## src/rtl/uart_cmd_responder.sv

```systemverilog
// rtl/uart_cmd_responder.sv - UART byte command decoder driving a 32-bit register bus
module uart_cmd_responder #(
  parameter int RX_TIMEOUT  = 200000,
  parameter int BUS_TIMEOUT = 256
) (
  input  logic        clk,
  input  logic        reset,
  input  logic [7:0]  rx_data,
  input  logic        rx_ready,
  output logic [7:0]  tx_data,
  output logic        tx_start,
  input  logic        tx_busy,
  output logic        bus_req,
  output logic        bus_we,
  output logic [7:0]  bus_addr,
  output logic [31:0] bus_wdata,
  input  logic [31:0] bus_rdata,
  input  logic        bus_ack,
  output logic        busy,
  output logic        err
);
  localparam logic [7:0]  OP_WRITE  = 8'h57;
  localparam logic [7:0]  OP_READ   = 8'h52;
  localparam logic [7:0]  RSP_OK    = 8'h4B;
  localparam logic [7:0]  RSP_BADOP = 8'h3F;
  localparam logic [7:0]  RSP_BUSTO = 8'h45;
  localparam logic [31:0] RX_LAST   = 32'(RX_TIMEOUT - 1);
  localparam logic [31:0] BUS_LAST  = 32'(BUS_TIMEOUT - 1);

  typedef enum logic [2:0] {
    IDLE, GET_ADDR, GET_DATA, BUS, SEND, TX_WAIT_HI, TX_WAIT_LO
  } state_t;

  state_t      state;
  logic [31:0] cnt;
  // Outgoing bytes always leave from resp[31:24]; the register shifts left per byte.
  logic [31:0] resp;
  logic [1:0]  data_idx;
  logic [1:0]  byte_idx;
  logic [1:0]  last_idx;

  assign busy = (state != IDLE);

  always_ff @(posedge clk or posedge reset) begin
    if (reset) begin
      state     <= IDLE;
      cnt       <= '0;
      resp      <= '0;
      data_idx  <= '0;
      byte_idx  <= '0;
      last_idx  <= '0;
      tx_data   <= '0;
      tx_start  <= 1'b0;
      bus_req   <= 1'b0;
      bus_we    <= 1'b0;
      bus_addr  <= '0;
      bus_wdata <= '0;
      err       <= 1'b0;
    end else begin
      tx_start <= 1'b0;
      err      <= 1'b0;
      if (rx_ready && (state == BUS || state == SEND || state == TX_WAIT_HI || state == TX_WAIT_LO))
        err <= 1'b1;

      case (state)
        IDLE: begin
          if (rx_ready) begin
            byte_idx <= '0;
            if (rx_data == OP_WRITE || rx_data == OP_READ) begin
              bus_we <= (rx_data == OP_WRITE);
              cnt    <= '0;
              state  <= GET_ADDR;
            end else begin
              resp     <= {RSP_BADOP, 24'h0};
              last_idx <= 2'd0;
              err      <= 1'b1;
              state    <= SEND;
            end
          end
        end
        GET_ADDR: begin
          if (rx_ready) begin
            bus_addr <= rx_data;
            cnt      <= '0;
            if (bus_we) begin
              data_idx <= '0;
              state    <= GET_DATA;
            end else begin
              bus_req <= 1'b1;
              state   <= BUS;
            end
          end else if (cnt == RX_LAST) begin
            err   <= 1'b1;
            state <= IDLE;
          end else begin
            cnt <= cnt + 32'd1;
          end
        end
        GET_DATA: begin
          if (rx_ready) begin
            bus_wdata <= {bus_wdata[23:0], rx_data};
            cnt       <= '0;
            if (data_idx == 2'd3) begin
              bus_req <= 1'b1;
              state   <= BUS;
            end else begin
              data_idx <= data_idx + 2'd1;
            end
          end else if (cnt == RX_LAST) begin
            err   <= 1'b1;
            state <= IDLE;
          end else begin
            cnt <= cnt + 32'd1;
          end
        end
        BUS: begin
          // An ack arriving on the timeout cycle still wins.
          if (bus_ack) begin
            bus_req <= 1'b0;
            if (bus_we) begin
              resp     <= {RSP_OK, 24'h0};
              last_idx <= 2'd0;
            end else begin
              resp     <= bus_rdata;
              last_idx <= 2'd3;
            end
            state <= SEND;
          end else if (cnt == BUS_LAST) begin
            bus_req  <= 1'b0;
            resp     <= {RSP_BUSTO, 24'h0};
            last_idx <= 2'd0;
            err      <= 1'b1;
            state    <= SEND;
          end else begin
            cnt <= cnt + 32'd1;
          end
        end
        SEND: begin
          if (!tx_busy) begin
            tx_data  <= resp[31:24];
            tx_start <= 1'b1;
            state    <= TX_WAIT_HI;
          end
        end
        TX_WAIT_HI: begin
          if (tx_busy) state <= TX_WAIT_LO;
        end
        TX_WAIT_LO: begin
          if (!tx_busy) begin
            if (byte_idx != last_idx) begin
              byte_idx <= byte_idx + 2'd1;
              resp     <= {resp[23:0], 8'h00};
              state    <= SEND;
            end else begin
              state <= IDLE;
            end
          end
        end
        default: state <= IDLE;
      endcase
    end
  end
endmodule

```

## config.mk

```make
export PLATFORM = asap7
export DESIGN_NAME = uart_cmd_responder
export DESIGN_NICKNAME = d
export VERILOG_FILES = /design/src/rtl/uart_cmd_responder.sv
export SDC_FILE = /design/constraint.sdc
export NUM_CORES = 1
export LEC_CHECK = 0
export BUFFER_PORTS_ARGS = -buffer_cell BUFx2_ASAP7_75t_R
export CAP_MARGIN = 30
export CORE_MARGIN = 1
export CORE_UTILIZATION = 45
export CORNER = TC
export CTS_BUF_LIST = BUFx8_ASAP7_75t_R
export DETAILED_ROUTE_END_ITERATION = 6
export PLACE_DENSITY = 0.75
export SYNTH_ARGS = -nofsm -noshare
export SYNTH_HDL_FRONTEND = slang
export SYNTH_SLANG_ARGS = --single-unit
```

## constraint.sdc

```tcl
# times in ps, capacitances in fF
create_clock -name clk -period 995 [get_ports clk]
set_clock_uncertainty 10 [all_clocks]
set_input_delay 199 -clock clk [delete_from_list [all_inputs] [get_ports clk]]
set_output_delay 199 -clock clk [all_outputs]
set_load 0.5 [all_outputs]
```

==> results of run 1 <==
[synth_stat cells (5+ instances only)]
cell type / number
INVx1: 118
AND3x1: 22
BUFx2: 29
AO22x2: 6
AND5x1: 7
OR5x1: 6
BUFx3: 10
OR3x1: 26
OR4x1: 12
OAI21x1: 11
AND4x1: 10
OR2x2: 6
NOR2x1: 23
AO21x1: 61
AO32x1: 28
NAND2x1: 68
OA21x2: 85
AND2x2: 17
OA211x2: 5
DFFASRHQNx1: 124
AOI21x1: 7
AO22x1: 5
[metal layers]
layer	track usage, %	part of all wire (%)	wire (um)
M2	20.1	37	730
M3	17.4	50	988
M4	2.58	9.0	176
M5	2.33	3.3	65
M6	0	0	0
M7	0	0	0
[state kept, by name (all words and copies together) (netlist names)]
| signal | cells |
|---|---|
| tx_data | 8 |
| bus_we | 1 |
| err | 1 |
| tx_start | 1 |
| bus_req | 1 |
| resp | 32 |
| cnt | 32 |
| bus_addr | 8 |
| bus_wdata | 32 |
| last_idx | 1 |
| byte_idx | 2 |
| state | 3 |
| data_idx | 2 |
[worst max path at each step]
stage	from	end	slack, ps	cells after the start
2_1_floorplan	reset	bus_addr[0]$_DFFE_PP0P_	453	1
3_3_place_gp	rx_data[7]	resp[8]$_DFFE_PP0P_	463	8
3_5_place_dp	rx_data[7]	resp[10]$_DFFE_PP0P_	458	8
4_1_cts	state[1]$_DFFE_PP0P_	resp[19]$_DFFE_PP0P_	483	6
5_1_grt	state[1]$_DFFE_PP0P_	resp[31]$_DFFE_PP0P_	452	6
6_report	state[1]$_DFFE_PP0P_	resp[31]$_DFFE_PP0P_	468	6
[power groups by stage]
stage                     registers, mW  clock network, mW  logic [mW]
final                             0.270              0.141       0.341
after global placement            0.273                  0       0.337
after CTS                         0.271              0.143       0.341
after global routing              0.275              0.148       0.359
after detailed placement          0.274                  0       0.340
after floorplan                   0.258                  0       0.305
[logic make-up after synthesis]
kind of cell	share of synthesized area, %
xor gates and xnor gates	0.321
other	0.0438
DFF	47.1
buffers and inverters	8.80
adders and majority gates	0.131
and+or+nand+nor	19.1
AOI/OAI and AO/OA	24.5
[per-stage QoR]
step | hold WS [ps] | instances | power [mW] | area (sq um) | setup slack, ps
2_1_floorplan | 48.4 | 843 | 0.563 | 105 | 453
3_3_place_gp | 50.5 | 1009 | 0.610 | 112 | 463
3_5_place_dp | 50.9 | 1009 | 0.614 | 112 | 458
4_1_cts | 50.4 | 1041 | 0.755 | 118 | 483
5_1_grt | 51.8 | 1042 | 0.782 | 118 | 452
6_report | 50.4 | 1042 | 0.753 | 118 | 468
[worst max-delay path, cell delays in order (launching register included)]
cell and delay (ps):
DFFASRHQNx1 110, INVx1 115, AND3x1 66, AOI221x1 26
BUFx3 44, NAND2x2 68, OA21x2 44
[final cells by class]
cell class / instances / area, sq um / area share, %
Multi-Input combinational cell: 433 / 44.0 / 37.2
Clock inverter: 14 / 2.60 / 2.19
Sequential cell: 124 / 47.0 / 39.7
Clock buffer: 18 / 3.15 / 2.66
Inverter: 119 / 5.25 / 4.43
Tie cell: 124 / 5.42 / 4.58
Tap cell: 108 / 3.15 / 2.66
Timing Repair Buffer: 102 / 7.86 / 6.63
[layout by cell type, fill, tap and decap left out, types with 2 or more instances in the layout]
cell type     synthesis  final
AND5x1                7      7
AND4x1               10     10
AO221x1               3      3
NAND2x1              68     68
OAI22x1               3      3
NAND3x1               2      2
OR5x1                 6      6
NOR3x1                2      2
AO32x1               28     28
AOI21x1               7      7
BUFx2                29     97
INVx6                 0      3
OR2x2                 6      6
OA21x2               85     85
BUFx3                10      4
CKINVDCx6p67          0      2
OA211x2               5      5
TIEHIx1               1    124
AOI22x1               4      4
AO22x1                5      5
CKINVDCx5p33          0      3
AND3x1               22     22
OR3x1                26     26
OR4x1                12     12
INVx3                 0      3
XNOR2x2               2      2
AO22x2                6      6
AOI211x1              2      2
INVx1               118    117
AND2x2               17     17
AO21x1               61     61
INVx5                 0      2
OAI21x1              11     11
NOR2x1               23     23
BUFx8                 0     18
DFFASRHQNx1         124    124
==> summary.md, run 1 <==
| Metric | Value |
|---|---|
| Hold Path Cell Cnt | `1` |
| DRT iter0 DRCs | `220` |
| Power share of the clock group | `18.8%` |
| Grt total ovfl | `0` |
| Crit Path Max Fanout | `32` |
| Number of synthesis warnings | `1` |
| Placed wire-length estimate | `1.38 mm` |
| Placer Congestion | `0.574` |
| Layout Nets | `966` |
| Worst r2r src | `state[1]$_DFFE_PP0P_` |
| PD cells | `6350 nW/um^2` |
| MaxCap Viol Count | `0` |
| Io pins | `98` |
| Die H | `16.9 um` |
| Core Footprint | `217 sq um` |
| Max VDD drop | `1810 uV` |
| Count of pins over their slew limit | `0` |
| Gr usage total | `8.64%` |
| Largest net degree at the start of global routing | `66` |
| Cell variety after synth | `42` |
| # H-tree levels | `4` |
| Initial Util | `46.1%` |
| Avg Cell Area, Syn | `0.139 sq um` |
| Top cells by area, synth | `DFFASRHQNx1, OA21x2, NAND2x1, AO21x1, INVx1` |
| # rows | `54` |
| Max_slew headroom | `38.7%` |
| CTS sink cnt | `124` |
| Total number of vias | `7283` |
| WP data required | `1029 ps` |
| Final setup violation count | `0` |
| Post-CTS Resized | `0` |
| Post-Route Utilization | `54.7%` |
| Setup Fix Bufs, Post-CTS | `0` |
| Yosys top cell area share | `47.1%` |
| Fin crit share | `52.9%` |
| R2R Path End | `resp[31]$_DFFE_PP0P_` |
| Leak | `80.4 nW` |
| Synth Instances | `720` |
| Gate power share | `45.3%` |
| Port bufs | `97` |
| Fin Setup TNS | `0 ps` |
| Worst Hold Path EP | `resp[25]$_DFFE_PP0P_` |
| Fill count | `1186` |
| Num CTS Buffers | `17` |
| Sequential area share after synthesis | `47.1%` |
| CTS Hold Bufs | `0` |
| Unrepaired setup endpoints after global routing | `no` |
| CTS Root Cell | `BUFx8` |
| Hold Crit Start | `resp[25]$_DFFE_PP0P_` |
| Setup Crit Path Kind | `reg2reg` |
| Actual slew at the worst max-slew pin | `196 ps` |
| Worst skew pair latency | `66 ps` |
| Mapped Area | `99.9 sq um` |
| Sequential Power Share | `35.9%` |
| Routed WL | `1.96 mm` |
| Largest area contributor in the netlist | `DFFASRHQNx1` |
| DR WL/cell | `1.88 um` |
| Switching Share | `38.8%` |
| Synth Flop Type | `DFFASRHQNx1` |
| Final hold vios | `0` |
| Min Tclk post-route | `527 ps` |
| DR DRC count | `0` |
| Share of cells above drive strength 1 | `28.5%` |
| Status | `completed` |
| Max Clk Rate | `1900 MHz` |
| Final ANT Viol Nets | `0` |
| Global-route wire length before repair | `3.22 mm` |
| Internal power | `460 uW` |
| Die area | `286 sq um` |
| Hold Path Class | `reg2reg` |
| R2R setup slack | `468 ps` |
| Diode count | `0` |
| Clk buf depth | `2` |
| Area Overhead vs Synth | `18.6%` |
| Path depth of the worst reg2reg path | `6` |
| Vias per std cell | `6.99` |
| Post-synthesis async set-or-reset flop share | `100%` |
| CP Launch Type | `register` |
| Pre-antenna DRT Iters | `4` |
| Endpoint class of the critical path | `register` |
| Vias in the first global route | `6709` |
| Critical Path AT | `561 ps` |
| TritonCTS clock tree | `built` |
| Synth Register Bits | `124` |
| Die width | `16.9 um` |
| Psw | `292 uW` |
| Clock Pin Slew Worst Setup and Hold Paths | `17 ps` |
Power figures use the tool's default switching activity.
==> inputs of run 2 (changes only) <==
- clock period: 995 -> 502 ps (I/O delays scaled with it)
==> summary.md, run 2 (same netlist as run 1, synthesis figures left out) <==
| Metric | Value |
|---|---|
| Status | `completed (unchanged)` |
| Global-route wire length before repair | `3.18 mm (was 3.22 mm)` |
| # rows | `54 (unchanged)` |
| TritonCTS clock tree | `built (unchanged)` |
| PD cells | `12500 nW/um^2 (was 6350 nW/um^2)` |
| Num CTS Buffers | `17 (unchanged)` |
| DRT iter0 DRCs | `240 (was 220)` |
| Count of pins over their slew limit | `0 (unchanged)` |
| Final setup violation count | `0 (unchanged)` |
| WP data required | `536 ps (was 1029 ps)` |
| Worst skew pair latency | `64 ps (was 66 ps)` |
| DR DRC count | `0 (unchanged)` |
| Endpoint class of the critical path | `register (unchanged)` |
| Die width | `16.9 um (unchanged)` |
| # H-tree levels | `4 (unchanged)` |
| Clock Pin Slew Worst Setup and Hold Paths | `18 ps (was 17 ps)` |
| Grt peak-use layer | `M2 (unchanged)` |
| Worst r2r src | `state[2]$_DFFE_PP0P_ (was state[1]$_DFFE_PP0P_)` |
| Largest net degree at the start of global routing | `125 (was 66)` |
| Clk buf depth | `2 (unchanged)` |
| Placer Congestion | `0.567 (was 0.574)` |
| Core Footprint | `217 sq um (unchanged)` |
| M3 Use GR | `16.8% (was 17.4%)` |
| Min Tclk post-route | `427 ps (was 527 ps)` |
| Fin Setup TNS | `0 ps (unchanged)` |
| Layout Nets | `972 (was 966)` |
| Placed wire-length estimate | `1.40 mm (was 1.38 mm)` |
| Setup Fix Bufs, Post-CTS | `0 (unchanged)` |
| Max_slew headroom | `15.9% (was 38.7%)` |
| Delay-heaviest family, CP | `flip-flops (was buffers and inverters)` |
| Hold Crit Start | `bus_rdata[5] (was resp[25]$_DFFE_PP0P_)` |
| CTS sink cnt | `124 (unchanged)` |
| Final hold vios | `0 (unchanged)` |
| Max VDD drop | `4210 uV (was 1810 uV)` |
| DR WL/cell | `1.87 um (was 1.88 um)` |
| Max Clk Rate | `2340 MHz (was 1900 MHz)` |
| Critical Path Max Stage Delay | `120 ps (was 115 ps)` |
| Fin crit share | `85.0% (was 52.9%)` |
| Share of cells above drive strength 1 | `28.5% (about the same)` |
| Routed WL | `1.95 mm (was 1.96 mm)` |
| Area Overhead vs Synth | `17.3% (was 18.6%)` |
| Actual slew at the worst max-slew pin | `269 ps (was 196 ps)` |
| Vias per std cell | `7.00 (was 6.99)` |
| MaxCap Viol Count | `0 (unchanged)` |
| Io pins | `98 (unchanged)` |
| Port bufs | `97 (unchanged)` |
| Total number of vias | `7329 (was 7283)` |
| Grt total ovfl | `0 (unchanged)` |
| CTS Root Cell | `BUFx8 (unchanged)` |
| Power Total | `1.47 mW (was 753 uW)` |
| Critical Path AT | `461 ps (was 561 ps)` |
| Gr usage total | `8.51% (was 8.64%)` |
| Pre-antenna DRT Iters | `4 (unchanged)` |
| GRT M4 Usage | `2.50% (was 2.58%)` |
| Crit Path Max Fanout | `32 (unchanged)` |
| CP Launch Type | `register (unchanged)` |
| Post-CTS Resized | `0 (unchanged)` |
| Worst path slowest cell | `DFFASRHQNx1 (was INVx1)` |
| Initial Util | `46.1% (unchanged)` |
| Regs by FF count | `bus_wdata (32), cnt (32), resp (32) (unchanged)` |
| Place WS | `83.8 ps (was 458 ps)` |
| Most frequent cells in the layout | `DFFASRHQNx1, TIEHIx1, INVx1, BUFx2, OA21x2 (unchanged)` |
| Leak | `80.0 nW (was 80.4 nW)` |
| M2 global-route usage | `19.8% (was 20.1%)` |
| Die H | `16.9 um (unchanged)` |
| Unrepaired setup endpoints after global routing | `no (unchanged)` |
| Critical Path Start | `state[2]$_DFFE_PP0P_ (was state[1]$_DFFE_PP0P_)` |
| Hold Path Class | `in2reg (was reg2reg)` |
| Worst path bufs/invs | `1 (was 2)` |
| Die area | `286 sq um (unchanged)` |
| Cells along the critical path | `INVx1 -> OR4x1 -> AO21x1 -> OA211x2 -> NAND2x2 -> OA21x2 (was INVx1 -> AND3x1 -> AOI221x1 -> BUFx3 -> NAND2x2 -> OA21x2)` |
| Diode count | `0 (unchanged)` |
| Setup Crit Path Kind | `reg2reg (unchanged)` |
| Final ANT Viol Nets | `0 (unchanged)` |
| Final worst slack | `75.1 ps (was 468 ps)` |
| CTS Hold Bufs | `0 (unchanged)` |
| Vias in the first global route | `6638 (was 6709)` |
==> run 2: metal layers <==
layer / wire (um) / up-vias
M5: 72 / 0
M6: 0 / 0
M7: 0 / -
M4: 185 / 94
M1: - / 2761
M3: 977 / 444
M2: 718 / 4030
==> run 2: layout make-up <==
| cell class | instances | area, sq um |
|---|---|---|
| inverters | 119 | 5.25 |
| clock inverters | 13 | 0.962 |
| tie cells | 124 | 5.42 |
| repair buffers | 108 | 8.15 |
| clock buffers | 18 | 3.15 |
| well taps | 108 | 3.15 |
| fillers | 1150 | 99.4 |
| flip-flops and latches | 124 | 47.0 |
| multi-input cells | 433 | 44.0 |
==> run 2: final timing paths <==
kind,end,slack (ps),depth (start not counted)
worst max-delay path,resp[11]$_DFFE_PP0P_,75,6
worst min-delay path,resp[5]$_DFFE_PP0P_,45,2
worst max register to register,resp[11]$_DFFE_PP0P_,75,6
worst min register to register,resp[25]$_DFFE_PP0P_,50,1
max in group asynchronous,cnt[0]$_DFFE_PP0P_,335,3
min in group asynchronous,bus_wdata[28]$_DFFE_PP0P_,69,3
==> run 2: through the flow <==
stage,area (sq um),hold WS (ps),util (%),std cells
2_1_floorplan,105,48.4,-,843
3_3_place_gp,113,50.3,52.2,1016
3_5_place_dp,113,50.6,52.2,1016
4_1_cts,117,44.3,54.1,1047
5_1_grt,117,41.7,54.1,1047
6_report,117,45.4,54.1,1047
==> run 2: power breakdown <==
group	leakage (nW)	internal, mW	switching, mW
registers	21.4	0.441	0.0883
logic	53.3	0.338	0.352
clock network	5.32	0.131	0.118
total	80.0	0.910	0.558
==> run 2: worst register-to-register path: stages, from the launching register on <==
cell and delay (ps):
DFFASRHQNx1 120, INVx1 53, OR4x1 53, AO21x1 25, OA211x2 40, NAND2x2 59
OA21x2 47
